The PDK used here is ASAP7 with modified .lib files: the timing, capacitance and power values were changed, while the .lef, .gds and wire RC files are unchanged. All results below are for the modified .lib, and differ from what the original PDK gives.

[src/rtl/reg_writeback_queue.sv]
// Buffers execution results and drains them one per cycle onto the register file write port,
// forwarding pending values to readers. Define WBQ_COALESCE_EN to merge a result into a matching tail entry.
module reg_writeback_queue #(
   parameter int DEPTH  = 4,
   parameter int DATA_W = 32,
   parameter int ADDR_W = 5
) (
   input  logic                         clk,
   input  logic                         resetN,
   input  logic                         resVld,
   output logic                         resRdy,
   input  logic [ADDR_W-1:0]            resReg,
   input  logic [DATA_W-1:0]            resData,
   input  logic                         wbHold,
   output logic                         regWrite,
   output logic [ADDR_W-1:0]            wrReg,
   output logic [DATA_W-1:0]            wrData,
   input  logic [ADDR_W-1:0]            rdReg1,
   input  logic [ADDR_W-1:0]            rdReg2,
   output logic                         fwd1Hit,
   output logic [DATA_W-1:0]            fwd1Data,
   output logic                         fwd2Hit,
   output logic [DATA_W-1:0]            fwd2Data,
   output logic [$clog2(DEPTH+1)-1:0]   count
);

   localparam int PW = $clog2(DEPTH);
   localparam int CW = $clog2(DEPTH+1);

   logic [ADDR_W-1:0] regMem  [DEPTH];
   logic [DATA_W-1:0] dataMem [DEPTH];
   logic [PW-1:0]     rdPtr;
   logic [PW-1:0]     wrPtr;
   logic [PW-1:0]     tailPtr;
   logic [PW-1:0]     idx;
   logic              notFull;
   logic              popEn;
   logic              pushEn;
   logic              tailHit;

   assign notFull = (count < CW'(DEPTH));
   assign popEn   = (count != '0) && !wbHold;
   assign tailPtr = wrPtr - 1'b1;

`ifdef WBQ_COALESCE_EN
   // A tail that is also the head being popped this edge cannot be rewritten, so it falls back to a push.
   assign tailHit = resVld && (count != '0) && (resReg == regMem[tailPtr])
                    && !(popEn && (count == CW'(1)));
   assign resRdy  = notFull || tailHit;
`else
   assign tailHit = 1'b0;
   assign resRdy  = notFull;
`endif

   // Register 0 is hardwired in the register file, so its results are accepted but never stored.
   assign pushEn = resVld && resRdy && (resReg != '0) && !tailHit;

   // Storage array carries no reset; the pointers alone define which entries are valid.
   always_ff @(posedge clk) begin
      if (pushEn) begin
         regMem[wrPtr]  <= resReg;
         dataMem[wrPtr] <= resData;
      end
      if (tailHit) begin
         dataMem[tailPtr] <= resData;
      end
   end

   // Pointer, occupancy and registered write-port stage.
   always_ff @(posedge clk) begin
      if (!resetN) begin
         rdPtr    <= '0;
         wrPtr    <= '0;
         count    <= '0;
         regWrite <= 1'b0;
         wrReg    <= '0;
         wrData   <= '0;
      end else begin
         if (pushEn) begin
            wrPtr <= wrPtr + 1'b1;
         end
         if (popEn) begin
            regWrite <= 1'b1;
            wrReg    <= regMem[rdPtr];
            wrData   <= dataMem[rdPtr];
            rdPtr    <= rdPtr + 1'b1;
         end else begin
            regWrite <= 1'b0;
         end
         count <= count + CW'(pushEn) - CW'(popEn);
      end
   end

   // Scan from output stage through oldest to youngest entry so the youngest match wins.
   always_comb begin
      fwd1Hit  = 1'b0;
      fwd1Data = '0;
      fwd2Hit  = 1'b0;
      fwd2Data = '0;
      idx      = '0;
      if (regWrite && (rdReg1 != '0) && (wrReg == rdReg1)) begin
         fwd1Hit  = 1'b1;
         fwd1Data = wrData;
      end
      if (regWrite && (rdReg2 != '0) && (wrReg == rdReg2)) begin
         fwd2Hit  = 1'b1;
         fwd2Data = wrData;
      end
      for (int i = 0; i < DEPTH; i++) begin
         idx = rdPtr + PW'(i);
         if ((CW'(i) < count) && (rdReg1 != '0) && (regMem[idx] == rdReg1)) begin
            fwd1Hit  = 1'b1;
            fwd1Data = dataMem[idx];
         end
         if ((CW'(i) < count) && (rdReg2 != '0) && (regMem[idx] == rdReg2)) begin
            fwd2Hit  = 1'b1;
            fwd2Data = dataMem[idx];
         end
      end
   end

endmodule

[config.mk]
export PLATFORM = asap7
export DESIGN_NAME = reg_writeback_queue
export DESIGN_NICKNAME = d
export VERILOG_FILES = /design/src/rtl/reg_writeback_queue.sv
export SDC_FILE = /design/constraint.sdc
export NUM_CORES = 1
export LEC_CHECK = 0
export ABC_AREA = 1
export BUFFER_PORTS_ARGS = -buffer_cell BUFx2_ASAP7_75t_R
export CAP_MARGIN = 0
export CELL_PAD_IN_SITES_DETAIL_PLACEMENT = 1
export CELL_PAD_IN_SITES_GLOBAL_PLACEMENT = 2
export CORE_ASPECT_RATIO = 0.7
export CORE_UTILIZATION = 39
export CORNER = TC
export DETAILED_ROUTE_END_ITERATION = 6
export GPL_TIMING_DRIVEN = 0
export MAX_ROUTING_LAYER = M5
export PLACE_DENSITY_LB_ADDON = 0.1
export SLEW_MARGIN = 30
export SYNTH_ARGS = -nofsm -noshare
export SYNTH_HDL_FRONTEND = slang
export SYNTH_SLANG_ARGS = --single-unit
export TC_NLDM_LIB_FILES = /design/modified/asap7sc7p5t_AO_RVT_TT_nldm_211120.lib /design/modified/asap7sc7p5t_INVBUF_RVT_TT_nldm_220122.lib /design/modified/asap7sc7p5t_OA_RVT_TT_nldm_211120.lib /design/modified/asap7sc7p5t_SIMPLE_RVT_TT_nldm_211120.lib /design/modified/asap7sc7p5t_SEQ_RVT_TT_nldm_220123.lib
[constraint.sdc]
# times in ps, capacitances in fF
create_clock -name clk -period 385 [get_ports clk]
set_input_delay 19.25 -clock clk [delete_from_list [all_inputs] [get_ports clk]]
set_output_delay 19.25 -clock clk [all_outputs]
set_load 2 [all_outputs]
[asap7_excerpts/config.mk]
# Excerpt of asap7/config.mk
# A value set with ?= is a default, which the design's own settings replace.
export DONT_USE_CELLS          = *x1p*_ASAP7* *xp*_ASAP7*
export DONT_USE_CELLS          += SDF* ICG*
export IO_PLACER_H             ?= M4
export IO_PLACER_V             ?= M5
export PLACE_DENSITY ?= 0.60
export MIN_ROUTING_LAYER       ?= M2
export MIN_CLK_ROUTING_LAYER   ?= M4
export MAX_ROUTING_LAYER       ?= M7
[asap7_excerpts/tech.lef]
# Excerpt of asap7/lef/asap7_tech_1x_201209.lef
LAYER M1
  TYPE ROUTING ;
  DIRECTION VERTICAL ;
  PITCH 0.036 ;
  WIDTH 0.018 ;
END M1
LAYER M2
  TYPE ROUTING ;
  DIRECTION HORIZONTAL ;
  WIDTH 0.018 ;
  PITCH 0.045 0.036 ;
END M2
LAYER M3
  TYPE ROUTING ;
  DIRECTION VERTICAL ;
  PITCH 0.036 ;
  WIDTH 0.018 ;
END M3
LAYER M4
  TYPE ROUTING ;
  DIRECTION HORIZONTAL ;
  PITCH 0.048 ;
  WIDTH 0.024 ;
END M4
LAYER M5
  TYPE ROUTING ;
  DIRECTION VERTICAL ;
  PITCH 0.048 ;
  WIDTH 0.024 ;
END M5
LAYER M6
  TYPE ROUTING ;
  DIRECTION HORIZONTAL ;
  PITCH 0.064 ;
  WIDTH 0.032 ;
END M6
LAYER M7
  TYPE ROUTING ;
  DIRECTION VERTICAL ;
  PITCH 0.064 ;
  WIDTH 0.032 ;
  TYPE ROUTING ;
  DIRECTION VERTICAL ;
END M7
# Excerpt of asap7/lef/asap7sc7p5t_28_R_1x_220121a.lef
SITE asap7sc7p5t
  CLASS CORE ;
  SIZE 0.054 BY 0.270 ;
END asap7sc7p5t
[asap7_excerpts/setRC.tcl]
# Excerpt of asap7/setRC.tcl
# kohm/um and fF/um, for estimates until the routed wires are extracted.
set_layer_rc -layer M2 -resistance 4.62311E-02 -capacitance 1.84542E-01
set_layer_rc -layer M3 -resistance 3.63251E-02 -capacitance 1.53955E-01
set_layer_rc -layer M4 -resistance 2.03083E-02 -capacitance 1.89434E-01
set_layer_rc -layer M5 -resistance 1.93005E-02 -capacitance 1.71593E-01
set_layer_rc -layer M6 -resistance 1.18619E-02 -capacitance 1.76146E-01
set_layer_rc -layer M7 -resistance 1.25311E-02 -capacitance 1.47030E-01
set_wire_rc -signal -resistance 3.23151E-02 -capacitance 1.73323E-01
set_wire_rc -clock -resistance 5.13971E-02 -capacitance 1.44549E-01
[asap7_excerpts/modified/cells.lib]
/* modified .lib (not the original values) */
/* Excerpt of the modified library that the flow read. Cells: for some kinds of gate, the type with
   the most total area after synthesis of run 1. Some cells of the worst setup path after synthesis
   of run 1 are included. Some of that path's arcs have their delay table, with only the index
   points near the path's slews and loads. Of an arc's conditions, only those that set its delay on
   the path are kept. The other tables are samples, cut to their first index points. Units and
   nominal conditions, the same in each file, are given once. Everything else is left out. */
/* /design/modified/asap7sc7p5t_AO_RVT_TT_nldm_211120.lib (modified) */
library (asap7sc7p5t_AO_RVT_TT_nldm_211120) {
  delay_model : table_lookup;
  capacitive_load_unit (1,ff);
  leakage_power_unit : "1pW";
  time_unit : "1ps";
  voltage_unit : "1V";
  nom_voltage : 0.7;
  lu_table_template (delay_template_7x7_x1) {
    variable_1 : input_net_transition;
    variable_2 : total_output_net_capacitance;
  }
  power_lut_template (power_template_7x7_x1) {
    variable_1 : input_transition_time;
    variable_2 : total_output_net_capacitance;
  }
  cell (AO21x1_ASAP7_75t_R) {
    area : 0.08748;
    leakage_power () {
      value : 151.666;
    }
    pin (Y) {
      direction : output;
      function : "(A1 * A2) + (B)";
      internal_power () {
        related_pin : "B";
        when : "(!A1 * !A2)";
        rise_power (power_template_7x7_x1) {
          index_1 ("5, 10");
          index_2 ("0.72, 1.44, 2.88");
          values ( \
            "0.0970291, 0.100921, 0.104107", \
            "0.0930355, 0.0967075, 0.100011" \
          );
        }
      }
    }
    pin (A1) {
      direction : input;
      capacitance : 0.67835;
      rise_capacitance : 0.67835;
      fall_capacitance : 0.667924;
    }
    pin (A2) {
      direction : input;
      capacitance : 0.695424;
      rise_capacitance : 0.695424;
      fall_capacitance : 0.694924;
    }
    pin (B) {
      direction : input;
      capacitance : 0.696299;
      rise_capacitance : 0.688702;
      fall_capacitance : 0.696299;
    }
  }
  cell (AOI21x1_ASAP7_75t_R) {
    area : 0.11664;
    pin (Y) {
      direction : output;
      function : "(!A1 * !B) + (!A2 * !B)";
      timing () {
        related_pin : "B";
        timing_sense : negative_unate;
        timing_type : combinational;
        when : "(A1 * !A2)";
        cell_fall (delay_template_7x7_x1) {
          index_1 ("10, 20");
          index_2 ("0.72, 1.44");
          values ( \
            "7.66458, 9.39394", \
            "9.96066, 12.2544" \
          );
        }
      }
    }
    pin (A1) {
      direction : input;
      capacitance : 1.35727;
      rise_capacitance : 1.34057;
      fall_capacitance : 1.35727;
    }
    pin (A2) {
      direction : input;
      capacitance : 1.17521;
      rise_capacitance : 1.17521;
      fall_capacitance : 1.17421;
    }
    pin (B) {
      direction : input;
      capacitance : 1.38393;
      rise_capacitance : 1.38393;
      fall_capacitance : 1.38153;
    }
  }
}
/* /design/modified/asap7sc7p5t_INVBUF_RVT_TT_nldm_220122.lib (modified) */
library (asap7sc7p5t_INVBUF_RVT_TT_nldm_211120) {
  lu_table_template (delay_template_7x7_x1) {
    variable_1 : input_net_transition;
    variable_2 : total_output_net_capacitance;
  }
  cell (BUFx2_ASAP7_75t_R) {
    area : 0.0729;
    leakage_power () {
      value : 125.512;
    }
    pin (Y) {
      direction : output;
      function : "A";
    }
    pin (A) {
      direction : input;
      capacitance : 0.438109;
      rise_capacitance : 0.438109;
      fall_capacitance : 0.438069;
    }
  }
  cell (BUFx6f_ASAP7_75t_R) {
    area : 0.1458;
    pin (Y) {
      direction : output;
      function : "A";
      timing () {
        related_pin : "A";
        timing_sense : positive_unate;
        timing_type : combinational;
        cell_rise (delay_template_7x7_x1) {
          index_1 ("10, 20, 40");
          index_2 ("5.76, 11.52, 23.04, 46.08");
          values ( \
            "19.4015, 23.7878, 31.9728, 47.9665", \
            "22.7962, 27.1643, 35.342, 51.2484", \
            "28.0064, 32.4225, 40.6411, 56.5816" \
          );
        }
      }
    }
    pin (A) {
      direction : input;
      capacitance : 0.986353;
      rise_capacitance : 0.985386;
      fall_capacitance : 0.986353;
    }
  }
  cell (INVx1_ASAP7_75t_R) {
    area : 0.04374;
    leakage_power () {
      value : 49.1124;
    }
    pin (Y) {
      direction : output;
      function : "!A";
      timing () {
        related_pin : "A";
        timing_sense : negative_unate;
        timing_type : combinational;
        cell_rise (delay_template_7x7_x1) {
          index_1 ("5, 10");
          index_2 ("0.72, 1.44");
          values ( \
            "9.73908, 13.8762", \
            "12.2661, 16.3784" \
          );
        }
      }
    }
    pin (A) {
      direction : input;
      capacitance : 0.762511;
      rise_capacitance : 0.762511;
      fall_capacitance : 0.762166;
    }
  }
}
/* /design/modified/asap7sc7p5t_OA_RVT_TT_nldm_211120.lib (modified) */
library (asap7sc7p5t_OA_RVT_TT_nldm_211120) {
  lu_table_template (delay_template_7x7_x1) {
    variable_1 : input_net_transition;
    variable_2 : total_output_net_capacitance;
  }
  power_lut_template (power_template_7x7_x1) {
    variable_1 : input_transition_time;
    variable_2 : total_output_net_capacitance;
  }
  cell (OAI21x1_ASAP7_75t_R) {
    area : 0.11664;
    leakage_power () {
      value : 177.908;
    }
    pin (Y) {
      direction : output;
      function : "(!A1 * !A2) + (!B)";
      timing () {
        related_pin : "A1";
        timing_sense : negative_unate;
        timing_type : combinational;
        cell_fall (delay_template_7x7_x1) {
          index_1 ("20, 40");
          index_2 ("1.44, 2.88, 5.76");
          values ( \
            "9.87802, 13.2848, 19.6347", \
            "12.2225, 16.2338, 23.1704" \
          );
        }
      }
      internal_power () {
        related_pin : "B";
        when : "(!A1 * A2)";
        rise_power (power_template_7x7_x1) {
          index_1 ("5, 10");
          index_2 ("0.72, 1.44");
          values ( \
            "0.374018, 0.378035", \
            "0.363123, 0.370399" \
          );
        }
      }
    }
    pin (A1) {
      direction : input;
      capacitance : 1.37938;
      rise_capacitance : 1.37938;
      fall_capacitance : 1.36034;
    }
    pin (A2) {
      direction : input;
      capacitance : 1.1811;
      rise_capacitance : 1.1811;
      fall_capacitance : 1.181;
    }
    pin (B) {
      direction : input;
      capacitance : 1.55086;
      rise_capacitance : 1.5482;
      fall_capacitance : 1.55086;
    }
  }
}
/* /design/modified/asap7sc7p5t_SIMPLE_RVT_TT_nldm_211120.lib (modified) */
library (asap7sc7p5t_SIMPLE_RVT_TT_nldm_211120) {
  lu_table_template (delay_template_7x7_x1) {
    variable_1 : input_net_transition;
    variable_2 : total_output_net_capacitance;
  }
  cell (AND2x2_ASAP7_75t_R) {
    area : 0.08748;
    leakage_power () {
      value : 163.267;
    }
    pin (Y) {
      direction : output;
      function : "(A * B)";
      timing () {
        related_pin : "A";
        timing_sense : positive_unate;
        timing_type : combinational;
        cell_rise (delay_template_7x7_x1) {
          index_1 ("5, 10");
          index_2 ("1.44, 2.88");
          values ( \
            "21.5838, 25.5638", \
            "22.9292, 26.8972" \
          );
        }
      }
    }
    pin (A) {
      direction : input;
      capacitance : 0.575158;
      rise_capacitance : 0.575158;
      fall_capacitance : 0.559423;
    }
    pin (B) {
      direction : input;
      capacitance : 0.626323;
      rise_capacitance : 0.62597;
      fall_capacitance : 0.626323;
    }
  }
  cell (FAx1_ASAP7_75t_R) {
    area : 0.20412;
    leakage_power () {
      value : 331.015;
    }
    pin (CON) {
      direction : output;
      function : "(!A * !B) + (!A * !CI) + (!B * !CI)";
      timing () {
        related_pin : "A";
        timing_sense : negative_unate;
        timing_type : combinational;
        cell_rise (delay_template_7x7_x1) {
          index_1 ("5, 10, 20");
          index_2 ("0.72, 1.44, 2.88");
          values ( \
            "18.2635, 23.6211, 34.2776", \
            "19.7848, 25.1935, 35.8369", \
            "22.507, 27.9089, 38.5947" \
          );
        }
      }
    }
    pin (SN) {
      direction : output;
      function : "(A * B * !CI) + (A * !B * CI) + (!A * B * CI) + (!A * !B * !CI)";
    }
    pin (A) {
      direction : input;
      capacitance : 1.73561;
      rise_capacitance : 1.73213;
      fall_capacitance : 1.73561;
    }
    pin (B) {
      direction : input;
      capacitance : 1.89687;
      rise_capacitance : 1.89607;
      fall_capacitance : 1.89687;
    }
    pin (CI) {
      direction : input;
      capacitance : 1.41974;
      rise_capacitance : 1.41768;
      fall_capacitance : 1.41974;
    }
  }
  cell (NAND2x1_ASAP7_75t_R) {
    area : 0.08748;
    leakage_power () {
      value : 96.7096;
    }
    pin (Y) {
      direction : output;
      function : "(!A) + (!B)";
      timing () {
        related_pin : "B";
        timing_sense : negative_unate;
        timing_type : combinational;
        cell_fall (delay_template_7x7_x1) {
          index_1 ("10, 20");
          index_2 ("0.72, 1.44");
          values ( \
            "9.44673, 11.9184", \
            "11.8503, 15.2062" \
          );
        }
      }
    }
    pin (A) {
      direction : input;
      capacitance : 1.00999;
      rise_capacitance : 1.00999;
      fall_capacitance : 0.97305;
    }
    pin (B) {
      direction : input;
      capacitance : 1.01014;
      rise_capacitance : 1.00862;
      fall_capacitance : 1.01014;
    }
  }
  cell (NOR2x1_ASAP7_75t_R) {
    area : 0.08748;
    leakage_power () {
      value : 96.8341;
    }
    pin (Y) {
      direction : output;
      function : "(!A * !B)";
      timing () {
        related_pin : "A";
        timing_sense : negative_unate;
        timing_type : combinational;
        cell_rise (delay_template_7x7_x1) {
          index_1 ("5, 10");
          index_2 ("0.72, 1.44, 2.88");
          values ( \
            "11.2054, 14.5927, 21.2658", \
            "13.0207, 16.4348, 23.1426" \
          );
        }
      }
    }
    pin (A) {
      direction : input;
      capacitance : 1.02139;
      rise_capacitance : 0.983018;
      fall_capacitance : 1.02139;
    }
    pin (B) {
      direction : input;
      capacitance : 1.03752;
      rise_capacitance : 1.03752;
      fall_capacitance : 1.035;
    }
  }
  cell (OR3x1_ASAP7_75t_R) {
    area : 0.08748;
    pin (Y) {
      direction : output;
      function : "(A) + (B) + (C)";
      timing () {
        related_pin : "A";
        timing_sense : positive_unate;
        timing_type : combinational;
        cell_fall (delay_template_7x7_x1) {
          index_1 ("10, 20");
          index_2 ("0.72, 1.44");
          values ( \
            "21.9642, 24.9127", \
            "24.3178, 27.2592" \
          );
        }
      }
    }
    pin (A) {
      direction : input;
      capacitance : 0.621084;
      rise_capacitance : 0.621084;
      fall_capacitance : 0.618883;
    }
    pin (B) {
      direction : input;
      capacitance : 0.580715;
      rise_capacitance : 0.56883;
      fall_capacitance : 0.580715;
    }
    pin (C) {
      direction : input;
      capacitance : 0.581015;
      rise_capacitance : 0.568022;
      fall_capacitance : 0.581015;
    }
  }
  cell (OR4x1_ASAP7_75t_R) {
    area : 0.10206;
    leakage_power () {
      value : 95.9331;
    }
    pin (Y) {
      direction : output;
      function : "(A) + (B) + (C) + (D)";
    }
    pin (A) {
      direction : input;
      capacitance : 0.625984;
      rise_capacitance : 0.625984;
      fall_capacitance : 0.622123;
    }
    pin (B) {
      direction : input;
      capacitance : 0.579448;
      rise_capacitance : 0.568128;
      fall_capacitance : 0.579448;
    }
    pin (C) {
      direction : input;
      capacitance : 0.575166;
      rise_capacitance : 0.56388;
      fall_capacitance : 0.575166;
    }
    pin (D) {
      direction : input;
      capacitance : 0.595594;
      rise_capacitance : 0.582532;
      fall_capacitance : 0.595594;
    }
  }
  cell (XOR2x2_ASAP7_75t_R) {
    area : 0.16038;
    leakage_power () {
      value : 437.91;
    }
    pin (Y) {
      direction : output;
      function : "(A * !B) + (!A * B)";
      timing () {
        related_pin : "A";
        timing_sense : negative_unate;
        timing_type : combinational;
        when : "B";
        cell_rise (delay_template_7x7_x1) {
          index_1 ("10, 20");
          index_2 ("1.44, 2.88");
          values ( \
            "34.812, 38.7311", \
            "38.1657, 42.043" \
          );
        }
      }
    }
    pin (A) {
      direction : input;
      capacitance : 1.01292;
      rise_capacitance : 0.923062;
      fall_capacitance : 1.01292;
    }
    pin (B) {
      direction : input;
      capacitance : 1.06923;
      rise_capacitance : 1.06923;
      fall_capacitance : 1.06077;
    }
  }
}
/* /design/modified/asap7sc7p5t_SEQ_RVT_TT_nldm_220123.lib (modified) */
library (asap7sc7p5t_SEQ_RVT_TT_nldm_220123) {
  lu_table_template (delay_template_7x7) {
    variable_1 : input_net_transition;
    variable_2 : total_output_net_capacitance;
  }
  power_lut_template (passive_power_template_7x1) {
    variable_1 : input_transition_time;
  }
  cell (DFFHQNx1_ASAP7_75t_R) {
    area : 0.2916;
    leakage_power () {
      value : 257.305;
    }
    pin (QN) {
      direction : output;
      function : "IQN";
      timing () {
        related_pin : "CLK";
        timing_sense : non_unate;
        timing_type : rising_edge;
        cell_fall (delay_template_7x7) {
          index_1 ("5, 10");
          index_2 ("0.72, 1.44, 2.88, 5.76");
          values ( \
            "35.8632, 39.997, 46.5665, 56.3832", \
            "37.2369, 41.3695, 47.9396, 57.7567" \
          );
        }
      }
    }
    pin (CLK) {
      direction : input;
      capacitance : 0.455747;
      rise_capacitance : 0.455488;
      fall_capacitance : 0.455747;
      internal_power () {
        when : "(!D * !QN)";
        fall_power (passive_power_template_7x1) {
          index_1 ("5, 10");
          values ( \
            "0.470546, 0.467732" \
          );
        }
      }
    }
    pin (D) {
      direction : input;
      capacitance : 0.536469;
      rise_capacitance : 0.536469;
      fall_capacitance : 0.533478;
    }
    ff (IQN,IQNN) {
      clocked_on : "CLK";
      next_state : "!D";
    }
  }
}
(results with the modified .lib)
Cells and area after synthesis of run 1, for the excerpt's cell types
{ "synth_cells_by_type": {"columns": ["lib_cell", "n", "total_area_um2"], "rows": [
  ["DFFHQNx1", 195, 56.862],
  ["OAI21x1", 372, 43.390],
  ["AO21x1", 370, 32.368],
  ["NOR2x1", 272, 23.795],
  ["BUFx2", 176, 12.830],
  ["AND2x2", 143, 12.510],
  ["AOI21x1", 99, 11.547],
  ["NAND2x1", 130, 11.372],
  ["OR4x1", 76, 7.757],
  ["INVx1", 107, 4.680],
  ["OR3x1", 49, 4.287],
  ["BUFx6f", 19, 2.770],
  ["XOR2x2", 10, 1.604],
  ["FAx1", 1, 0.204],
  ["types not in the excerpt (22)", 332, 37.850],
  ["total", 2351, 263.825]
]} }

Worst setup path after synthesis of run 1, arc by arc
Ideal clock, no wire load.
{ "synth_path_start": {"path_type": "register -> output", "launch_clock_arrival_ps": 0.0} }
{ "synth_path_arcs": {"columns": ["lib_cell", "pins", "edge_in_out", "in_slew_ps", "output_load_fF", "cell_delay_ps", "t_out_ps"], "rows": [
  ["DFFHQNx1", "CLK -> QN", "rise -> fall", 0.0, 1.92, 40.8, 40.8],
  ["BUFx12f", "A -> Y", "fall -> fall", 22.3, 8.37, 24.1, 64.9],
  ["XOR2x2", "B -> Y", "fall -> rise", 10.8, 5.95, 46.6, 111.5],
  ["BUFx6f", "A -> Y", "rise -> rise", 32.6, 12.92, 31.5, 142.9],
  ["OAI21x1", "A1 -> Y", "rise -> fall", 24.3, 2.03, 11.8, 154.8],
  ["XOR2x2", "A -> Y", "fall -> rise", 15.4, 1.01, 35.4, 190.2],
  ["NAND2x1", "B -> Y", "rise -> fall", 11.5, 0.62, 9.5, 199.7],
  ["OR3x1", "A -> Y", "fall -> fall", 10.1, 1.42, 24.9, 224.5],
  ["BUFx6f", "A -> Y", "fall -> fall", 13.7, 9.26, 24.3, 248.8],
  ["BUFx4f", "A -> Y", "fall -> fall", 15.7, 11.81, 30.7, 279.5],
  ["OAI21x1", "A2 -> Y", "fall -> rise", 25.0, 1.38, 13.7, 293.2],
  ["AOI21x1", "B -> Y", "rise -> fall", 16.8, 1.18, 10.6, 303.8],
  ["OAI21x1", "A2 -> Y", "fall -> rise", 19.2, 2.00, 14.6, 318.4]
]} }
{ "synth_path_end": {"t_arrival_ps": 318.4, "required_ps": 365.8, "setup_slack_ps": 47.4} }

(results with the modified .lib)
==> flow_metrics.env, run 1 <==
export IMPL_ys_warn_count=1
export IMPL_period_needed_ps=478
export IMPL_dr_pass1_iters=4
export IMPL_powerDensity_mw_per_mm2=22100
export IMPL_critPathRequiredTime_ps=366
export IMPL_setup_violations=66
export IMPL_wl_mm=10.7
export IMPL_clk_path_buf_depth=2
export IMPL_avgSynthCellArea_um2=0.112
export IMPL_rr_startpoint="count[2]"
export IMPL_grt_usage_pct=20.8
export IMPL_crit_path_end_kind="primary output"
export IMPL_wl_per_cell_um=3.64
export IMPL_num_vias=24900
export IMPL_grt_pass1_wl_mm=14.8
export IMPL_n_antenna_cell=0
export IMPL_coreArea_um2=671
export IMPL_num_rows=80
export IMPL_crit_arrival_ps=459
export IMPL_grt_max_degree=20
export IMPL_drive_gt1_share_pct=39.0
export IMPL_path_class="flip-flop to primary output"
export IMPL_start_util_pct=39.3
export IMPL_max_cap_violations=0
export IMPL_hold_path_class="input port to flip-flop"
export IMPL_synthArstFlopShare_pct=0
export IMPL_final_common_cell="OAI21x1"
export IMPL_synth_compound_area_share_pct=42.9
export IMPL_place_congestion=0.745
export IMPL_hold_violations=0
export IMPL_reg2regPathDepth=8
export IMPL_period_share_pct=124
export IMPL_root_buffer="BUFx8"
export IMPL_synthSimpleGateAreaFrac_pct=24.0
export IMPL_drt_iter0_drc=399
export IMPL_report_power_total_mw=6.93
export IMPL_drtAntennaViolNets=0
export IMPL_outcome="complete, but fails checks"
export IMPL_fin_ws_ps=-93.4
export IMPL_grt_overflow_total=0
export IMPL_h_tree_depth=4
export IMPL_dieArea_um2=786
export IMPL_postLayoutCellArea_um2=313
export IMPL_dieWidth_um=33.1
export IMPL_ios=159
export IMPL_yosysSeqAreaShare_pct=21.6
export IMPL_max_freq_mhz=2090
export IMPL_power_leakage_nw=367
export IMPL_cp_max_fo=10
export IMPL_rrSetupSlack_ps=23
export IMPL_ys_ff_latch=195
export IMPL_cts_sinks=195
export IMPL_syn_nets=2403
export IMPL_final_nets=2774
export IMPL_area_delta_synth_final_pct=18.7
export IMPL_relSlewSlack_pct=60.9
export IMPL_die_h_um=23.8
export IMPL_io_buffers=147
export IMPL_hpwl_mm=8.45
export IMPL_whs_ps=4.21
export IMPL_startpoint="rdPtr[0]"
export IMPL_clk_pin_slew_worst_paths_ps=21
export IMPL_failed_checks="setup timing"
export IMPL_slew_viol_final=0
export IMPL_synth_xor_area_share_pct=1.10
export IMPL_hp_start="resData[29]"
export IMPL_synth_area_um2=264
export IMPL_drc_errors=0
export IMPL_synth_comb_area_leader="compound AO/OA/AOI/OAI gates"
export IMPL_synth_fa_ha_area_share_pct=0.0774
export IMPL_numCtsBuffers=17
export IMPL_most_common_layout_cells="372 x OAI21x1, 369 x AO21x1, 359 x BUFx2"
export IMPL_placed_cell_area_um2=280
export IMPL_cp_start_kind="flip-flop"
export IMPL_rsz0062_at_grt="true"
export IMPL_clk_latency_ps=92
export IMPL_vdd_drop_max_mv=5.84
export IMPL_grt_pass1_vias=21600
export IMPL_whs_path_depth=4
export IMPL_tightest_slew_ps=125
export IMPL_cts_tree="done"
export IMPL_ys_flop_type="DFFHQNx1"
export IMPL_skew_ps=16.6
export IMPL_yosys_cell_types_count=36
export IMPL_avgViaCountPerCell=8.48
export IMPL_synth_cells=2351
[layout make-up]
cell class,instances,area (um^2)
inverters,119,5.63
clock inverters,11,2.01
repair buffers,352,29.6
plain buffers,240,26.0
fillers,4712,357
flip-flops and latches,195,56.9
clock buffers,21,6.02
repair inverters,1,0.0875
multi-input cells,1796,181
well taps,201,5.86
[final timing paths]
check / end
max reg2reg: dataMem[3][28]
min reg2reg: wrPtr[0]
min: dataMem[0][29]
max: fwd1Data[12]
[kinds of logic (layout without fill, tap and decap cells)]
kind of cell / after synthesis / count (layout)
and+or+nand+nor: 704 / 704
adders and majority gates: 1 / 1
xor gates and xnor gates: 18 / 18
buffers and inverters: 360 / 744
DFF: 195 / 195
AOI/OAI and AO/OA: 1073 / 1073
[critical path, stage by stage, from the launching register on]
cell and delay (ps):
DFFHQNx1 45, BUFx12f 25, XOR2x2 48, OR3x1 33, OAI21x1 14, INVx3 21, NAND2x1 19, AOI211x1 28
NAND2x2 20, BUFx6f 25, BUFx12f 27, OAI21x1 12, OAI21x1 15, BUFx3 23
[metal layers]
| metal | vias up | track usage, % | routed length (um) |
|---|---|---|---|
| M7 | - | - | 0 |
| M1 | 8787 | - | - |
| M2 | 14100 | 40.8 | 4590 |
| M3 | 1846 | 26.9 | 4320 |
| M5 | 0 | 2.55 | 222 |
| M4 | 202 | 8.54 | 1560 |
| M6 | 0 | - | 0 |
[power by group]
group	switching [mW]	leakage (nW)	internal [mW]
clock	0.283	10.2	0.448
combinational	2.79	307	2.11
sequential	0.387	49.7	0.909
total	3.46	367	3.47
[through the flow]
stage	std cells	util [%]	setup TNS (ps)	worst slack, ps
6_report	2936	46.7	-5695	-93.4
4_1_cts	2910	46.0	-5969	-95.2
3_5_place_dp	2699	41.8	-1438	-29.7
2_1_floorplan	2351	-	0	47.4
5_1_grt	2936	46.7	-6601	-106
3_3_place_gp	2699	41.8	-1369	-29.0
[registers in the layout (all words and copies together) (netlist names), named ones only]
register,count
wrReg,5
wrPtr,2
regWrite,1
count,3
rdPtr,2
regMem,20
dataMem,128
wrData,32
[repair_timing]
action	in CTS	in global routing
setup endpoints to repair	66	66
setup buffers	24	22
gates cloned	10	4
gates resized for setup	194	66
hold buffers	146	0
hold endpoints to repair	152	0
pin swaps	17	31
[cell usage after synthesis (19+ instances only)]
library cell | instances | area (um^2)
NOR2x1 | 272 | 23.8
OR3x1 | 49 | 4.29
NAND2x1 | 130 | 11.4
AOI21x1 | 99 | 11.5
AND2x2 | 143 | 12.5
OA22x2 | 35 | 5.10
OAI21x1 | 372 | 43.4
BUFx3 | 25 | 2.19
DFFHQNx1 | 195 | 56.9
OA21x2 | 179 | 18.3
BUFx6f | 19 | 2.77
AO21x1 | 370 | 32.4
OR4x1 | 76 | 7.76
INVx1 | 107 | 4.68
BUFx2 | 176 | 12.8
(Power assumes the default switching activity.)
==> run 2: changes to the inputs <==
Settings changed: ABC_AREA 1 to unset, CORE_MARGIN set to 1.
(results with the modified .lib)
==> run 2 against run 1 <==
The run still ends with setup timing unresolved. Count of clock-buffer cells in the layout shrank 3. Critical path depth is the same. Total power shrank 14%. Largest power group unchanged.
==> flow_metrics.env, run 2 <==
export IMPL_outcome="complete, but fails checks"
export IMPL_failed_checks="setup timing"
export IMPL_synth_cells=2085
export IMPL_placed_cell_area_um2=254
export IMPL_crit_path_end_kind="primary output"
export IMPL_drive_gt1_share_pct=39.1
export IMPL_ys_flop_type="DFFHQNx1"
export IMPL_vdd_drop_max_mv=6.09
export IMPL_grt_pass1_wl_mm=13.3
export IMPL_final_common_cell="BUFx2"
export IMPL_io_buffers=147
export IMPL_n_antenna_cell=0
export IMPL_avgViaCountPerCell=8.75
export IMPL_register_area_um2=56.9
export IMPL_drc_errors=0
export IMPL_tightest_slew_ps=96.0
export IMPL_pwr_share_seq_pct=20.6
export IMPL_ios=159
export IMPL_post_place_ws_ps=-66.3
export IMPL_most_common_layout_cells="392 x BUFx2, 388 x AO21x1, 229 x NOR2x1"
export IMPL_combPwrFrac_pct=67.3
export IMPL_max_freq_mhz=2020
export IMPL_fin_ws_ps=-109
export IMPL_setup_violations=66
export IMPL_clk_latency_ps=86
export IMPL_clk_path_buf_depth=2
export IMPL_cp_cell_sequence="BUFx12f -> BUFx3 -> AND2x2 -> AOI21x1 -> AO21x2 -> XNOR2x2 -> AND4x1 -> OA211x2 -> BUFx12f -> BUFx3 -> AO221x1 -> AOI21x1 -> BUFx3"
export IMPL_fin_setup_tns_ps=-6785
export IMPL_wl_per_cell_um=3.70
export IMPL_slowest_delay_ps=45
export IMPL_grt_usage_pct=20.7
export IMPL_num_vias=23000
export IMPL_wl_mm=9.72
export IMPL_multi_input_area_um2=155
export IMPL_die_h_um=22.7
export IMPL_netSwitchingPower_mw=2.72
export IMPL_powerDensity_mw_per_mm2=21000
export IMPL_max_cap_violations=0
export IMPL_slew_viol_final=0
export IMPL_top_register="dataMem"
export IMPL_postLayoutCellArea_um2=283
export IMPL_pwr_share_clk_pct=12.1
export IMPL_largest_reg_flops=128
export IMPL_wl_m2_mm=4.13
export IMPL_slowest_stage="DFFHQNx1"
export IMPL_hpwl_mm=7.14
export IMPL_synth_area_um2=238
export IMPL_drt_iter0_drc=595
export IMPL_root_buffer="BUFx8"
export IMPL_yosysTopAreaCell="DFFHQNx1"
export IMPL_cp_start_kind="flip-flop"
export IMPL_drtAntennaViolNets=0
export IMPL_hold_path_class="input port to flip-flop"
export IMPL_whs_ps=7.69
export IMPL_synth_area_top_cells="DFFHQNx1 24%, AO21x1 14%, NOR2x1 9.1%"
export IMPL_ys_warn_count=1
export IMPL_area_delta_synth_final_pct=19.1
export IMPL_dieWidth_um=31.5
export IMPL_report_power_total_mw=5.93
export IMPL_fillers=4181
export IMPL_syn_nets=2137
export IMPL_h_tree_depth=4
export IMPL_skew_ps=10.3
export IMPL_sw_frac_of_total_pct=45.8
export IMPL_cp_max_fo=11
export IMPL_synth_most_common_cell="AO21x1"
export IMPL_ys_ff_latch=195
export IMPL_yosys_cell_types_count=42
export IMPL_grt_max_degree=21
export IMPL_synth_top_area_share_pct=23.9
export IMPL_dr_pass1_iters=4
export IMPL_power_leakage_nw=314
export IMPL_critPathRequiredTime_ps=366
export IMPL_cp_common_cell="BUFx3"
export IMPL_path_class="flip-flop to primary output"
export IMPL_grt_pass1_vias=19800
export IMPL_avgSynthCellArea_um2=0.114
export IMPL_cts_tree="done"
export IMPL_period_needed_ps=494
export IMPL_largestRegisters="dataMem: 128 flops, wrData: 32 flops, regMem: 20 flops"
export IMPL_synthArstFlopShare_pct=0
export IMPL_grt_overflow_total=0
export IMPL_place_congestion=0.730
export IMPL_numCtsBuffers=17
export IMPL_wl_m3_mm=4.24
export IMPL_yosysSeqAreaShare_pct=23.9
export IMPL_start_util_pct=39.3
export IMPL_final_nets=2471
export IMPL_p_int_mw=3.21
export IMPL_num_rows=76
export IMPL_crit_arrival_ps=475
export IMPL_highest_layer="M5"
export IMPL_dieArea_um2=714
export IMPL_synth_cells_most_frequent="393 x AO21x1, 248 x NOR2x1, 208 x BUFx2"
export IMPL_coreArea_um2=605
export IMPL_clk_pin_slew_worst_paths_ps=16
export IMPL_rsz0062_at_grt="true"
export IMPL_cts_sinks=195
export IMPL_period_share_pct=128
export IMPL_wl_m4_mm=1.18
export IMPL_relSlewSlack_pct=70.0
export IMPL_hold_violations=0
run 2: per-stage QoR:
stage | utilization, % | std cells
3_3_place_gp | 42.0 | 2423
4_1_cts | 45.9 | 2600
5_1_grt | 46.8 | 2623
2_1_floorplan | - | 2085
3_5_place_dp | 42.0 | 2423
6_report | 46.8 | 2623
run 2: timing repair:
item                                    in CTS  in global routing
cloned                                       2                  7
endpoints found under the hold margin      153                  3
endpoints found under the setup margin      66                 89
pin swaps                                    8                 17
hold buffers                               134                  1
resized for setup                          154                 93
setup buffers                               10                 15
run 2: final cells by class:
class                           instances  area share [%]
Inverter                              168            2.64
Clock inverter                         14           0.865
Multi-Input combinational cell       1476            54.7
Timing Repair Buffer                  316            9.06
Buffer                                245            8.70
Clock buffer                           18            1.99
Sequential cell                       195            20.1
Tap cell                              191            1.97
run 2: final timing paths:
kind,from,end,slack (ps),cells after the start
worst max-delay path,rdPtr[0],fwd2Data[25],-109,13
worst min-delay path,resData[2],dataMem[2][2],8,4
worst max register to register,count[2],regMem[1][2],16,8
worst min register to register,wrPtr[1],wrPtr[1],64,2
run 2: cells by family (layout without fill, tap and decap cells):
kind of cell,after synthesis,count (layout),share of synthesized area (%)
DFF,195,195,23.9
adders and majority gates,2,2,0.141
AOI/OAI and AO/OA,913,913,41.8
xor gates and xnor gates,44,44,2.97
and+or+nand+nor,517,517,19.5
buffers and inverters,414,761,11.7
run 2: power by group through the flow:
stage	combinational [mW]	clock [mW]	sequential, mW
after CTS	3.86	0.719	1.22
after global placement	3.67	0	1.23
after detailed placement	3.70	0	1.24
after floorplan	3.08	0	1.19
final	3.99	0.717	1.22
after global routing	4.10	0.741	1.24
run 2: critical path: cells and delay by family, from the launching register on:
kind	cells	cell delay (ps)
flops	1	45
buf+inv	5	124
xor+xnor	1	39
simple gates	2	42
compound gates	5	125
run 2: metal layers:
metal,track usage (%),up-vias
M1,-,7918
M4,5.25,189
M3,29.6,1840
M5,2.42,0
M6,-,0
M7,-,-
M2,40.4,13000
==> run 3: changes to the inputs <==
Settings changed: GPL_TIMING_DRIVEN 0 to unset, RECOVER_POWER set to 100.
(results with the modified .lib)
==> run 3 against run 2 <==
The flow still finishes with violations (setup timing). Count of clock-buffer cells in the layout is 1 higher. Design area is 1.9% lower. Global-route usage is 4.4 points lower. Worst setup slack worse by 8.2 ps. Utilization is 0.87 points lower. Sequential power is 7% higher. Critical path type unchanged. Clock skew is 2.8 ps lower. Sequential share of layout area is 0.40 points higher. Total power is 2.0% lower. Critical path depth is 2 lower. Largest cell class unchanged. Highest routed layer unchanged. Die area stayed put.
==> flow_metrics.env, run 3 (same netlist as run 2, synthesis figures left out) <==
export IMPL_final_common_cell="AO21x1"
export IMPL_drc_errors=0
export IMPL_pwr_share_seq_pct=22.6
export IMPL_hold_path_class="input port to flip-flop"
export IMPL_grt_busiest_layer="M2"
export IMPL_cp_max_fo=20
export IMPL_top_register="dataMem"
export IMPL_grt_usage_pct=16.4
export IMPL_cts_tree="done"
export IMPL_place_congestion=0.640
export IMPL_fillers=4118
export IMPL_path_class="flip-flop to primary output"
export IMPL_rrSetupSlack_ps=-15
export IMPL_grt_max_degree=80
export IMPL_num_vias=20900
export IMPL_ios=159
export IMPL_numCtsBuffers=17
export IMPL_pwr_share_clk_pct=12.0
export IMPL_clk_path_buf_depth=2
export IMPL_relSlewSlack_pct=22.0
export IMPL_cp_start_kind="flip-flop"
export IMPL_cts_sinks=195
export IMPL_drtAntennaViolNets=0
export IMPL_setup_violations=72
export IMPL_dieArea_um2=714
export IMPL_rsz0062_at_grt="true"
export IMPL_grt_pass1_vias=18900
export IMPL_die_h_um=22.7
export IMPL_avgViaCountPerCell=8.17
export IMPL_dieWidth_um=31.5
export IMPL_report_power_total_mw=5.81
export IMPL_clk_latency_ps=83
export IMPL_slew_viol_final=0
export IMPL_post_place_ws_ps=-29.1
export IMPL_netSwitchingPower_mw=2.51
export IMPL_drt_iter0_drc=610
export IMPL_sw_frac_of_total_pct=43.2
export IMPL_fin_setup_tns_ps=-7018
export IMPL_powerDensity_mw_per_mm2=20900
export IMPL_start_util_pct=39.3
export IMPL_dr_pass1_iters=4
export IMPL_clk_pin_slew_worst_paths_ps=18
export IMPL_io_buffers=158
export IMPL_largest_reg_flops=128
export IMPL_grtUsagem3_pct=23.6
export IMPL_power_leakage_nw=309
export IMPL_cp_common_cell="BUFx4f"
export IMPL_most_common_layout_cells="389 x AO21x1, 258 x BUFx2, 245 x NOR2x1"
export IMPL_final_nets=2405
export IMPL_period_needed_ps=502
export IMPL_path_buf_inv=5
export IMPL_final_core_util_pct=45.9
export IMPL_slowest_stage="DFFHQNx3"
export IMPL_crit_path_end_kind="primary output"
export IMPL_cp_cell_sequence="BUFx12f -> BUFx4f -> OA211x2 -> AOI21x1 -> XNOR2x2 -> AND4x2 -> BUFx4f -> BUFx6f -> AO22x1 -> AO21x1 -> BUFx2"
export IMPL_n_antenna_cell=0
export IMPL_slowest_delay_ps=75
export IMPL_hold_violations=0
export IMPL_max_cap_violations=0
export IMPL_placed_cell_area_um2=256
export IMPL_outcome="complete, but fails checks"
export IMPL_critPathRequiredTime_ps=366
export IMPL_num_rows=76
export IMPL_wl_mm=7.54
export IMPL_tightest_slew_ps=250
export IMPL_max_freq_mhz=1990
export IMPL_coreArea_um2=605
export IMPL_combPwrFrac_pct=65.4
export IMPL_vdd_drop_max_mv=6.02
export IMPL_fin_ws_ps=-117
export IMPL_hpwl_mm=5.38
export IMPL_crit_arrival_ps=483
export IMPL_gr_usage_m2_pct=32.8
export IMPL_postLayoutCellArea_um2=278
export IMPL_crit_family="buffers and inverters"
export IMPL_root_buffer="BUFx8"
export IMPL_grt_pass1_wl_mm=11.1
export IMPL_h_tree_depth=4
export IMPL_failed_checks="setup timing"
export IMPL_area_delta_synth_final_pct=16.9
export IMPL_grt_overflow_total=0
export IMPL_p_int_mw=3.30
export IMPL_period_share_pct=130
export IMPL_skew_ps=7.50
export IMPL_largestRegisters="dataMem: 128 flops, wrData: 32 flops, regMem: 20 flops"
export IMPL_use_m4_pct=2.51
export IMPL_wl_per_cell_um=2.95
export IMPL_drive_gt1_share_pct=36.9
-- run 3: changes by cell type in the layout (fill, tap and decap cells not counted), sizes merged --
cell / previous run / this run
BUF: 579 / 514
CKINVDC: 5 / 1
INV: 177 / 180
-- run 3: power groups by stage --
| stage | Combinational (mW) | Sequential (mW) | Clock (mW) |
|---|---|---|---|
| after floorplan | 3.08 | 1.19 | 0 |
| after global placement | 3.57 | 1.32 | 0 |
| after detailed placement | 3.61 | 1.33 | 0 |
| after CTS | 3.78 | 1.31 | 0.707 |
| after global routing | 3.95 | 1.34 | 0.726 |
| final | 3.80 | 1.31 | 0.699 |
-- run 3: worst min-delay path, cell delays in order --
cell and delay, ps:
BUFx2 16, BUFx2 19, BUFx2 24, AO21x1 21
-- run 3: final timing paths --
kind,from,end,cells past startpoint
setup / recovery,rdPtr[0],fwd1Data[23],11
hold / removal,resReg[3],regMem[0][3],4
hold reg to reg,dataMem[0][31],dataMem[0][31],2
setup reg to reg,count[2],dataMem[2][11],8
-- run 3: repair_timing --
action	in CTS	in global routing
pin swaps	17	9
gates resized for setup	89	27
cloned	6	2
hold buffers	126	0
endpoints found under the setup margin	66	66
setup buffers	13	3
endpoints found under the hold margin	148	0
-- run 3: final cells by class --
cell class              instances  area (um^2)  share of cell area, %
inverters                     168         7.58                   2.73
well taps                     191         5.57                   2.00
flip-flops and latches        195         56.9                   20.5
clock inverters                13         1.39                  0.498
multi-input cells            1476          154                   55.4
repair buffers                495         46.8                   16.8
clock buffers                  19         5.73                   2.06
-- run 3: metrics by stage --
| stage | std cells | hold WS (ps) |
|---|---|---|
| after global placement | 2373 | 50.9 |
| after detailed placement | 2375 | 51.2 |
| after CTS | 2552 | 0.00600 |
| final | 2557 | 4.96 |
| after floorplan | 2085 | 27.8 |
| after global routing | 2557 | 0.109 |
-- run 3: per-layer routing --
layer	vias to the layer above	share of wire [%]	routed length, um
M6	0	0	0
M3	1144	45	3380
M1	7787	-	-
M4	146	7.9	593
M2	11800	45	3430
M5	0	1.9	143
M7	-	0	0
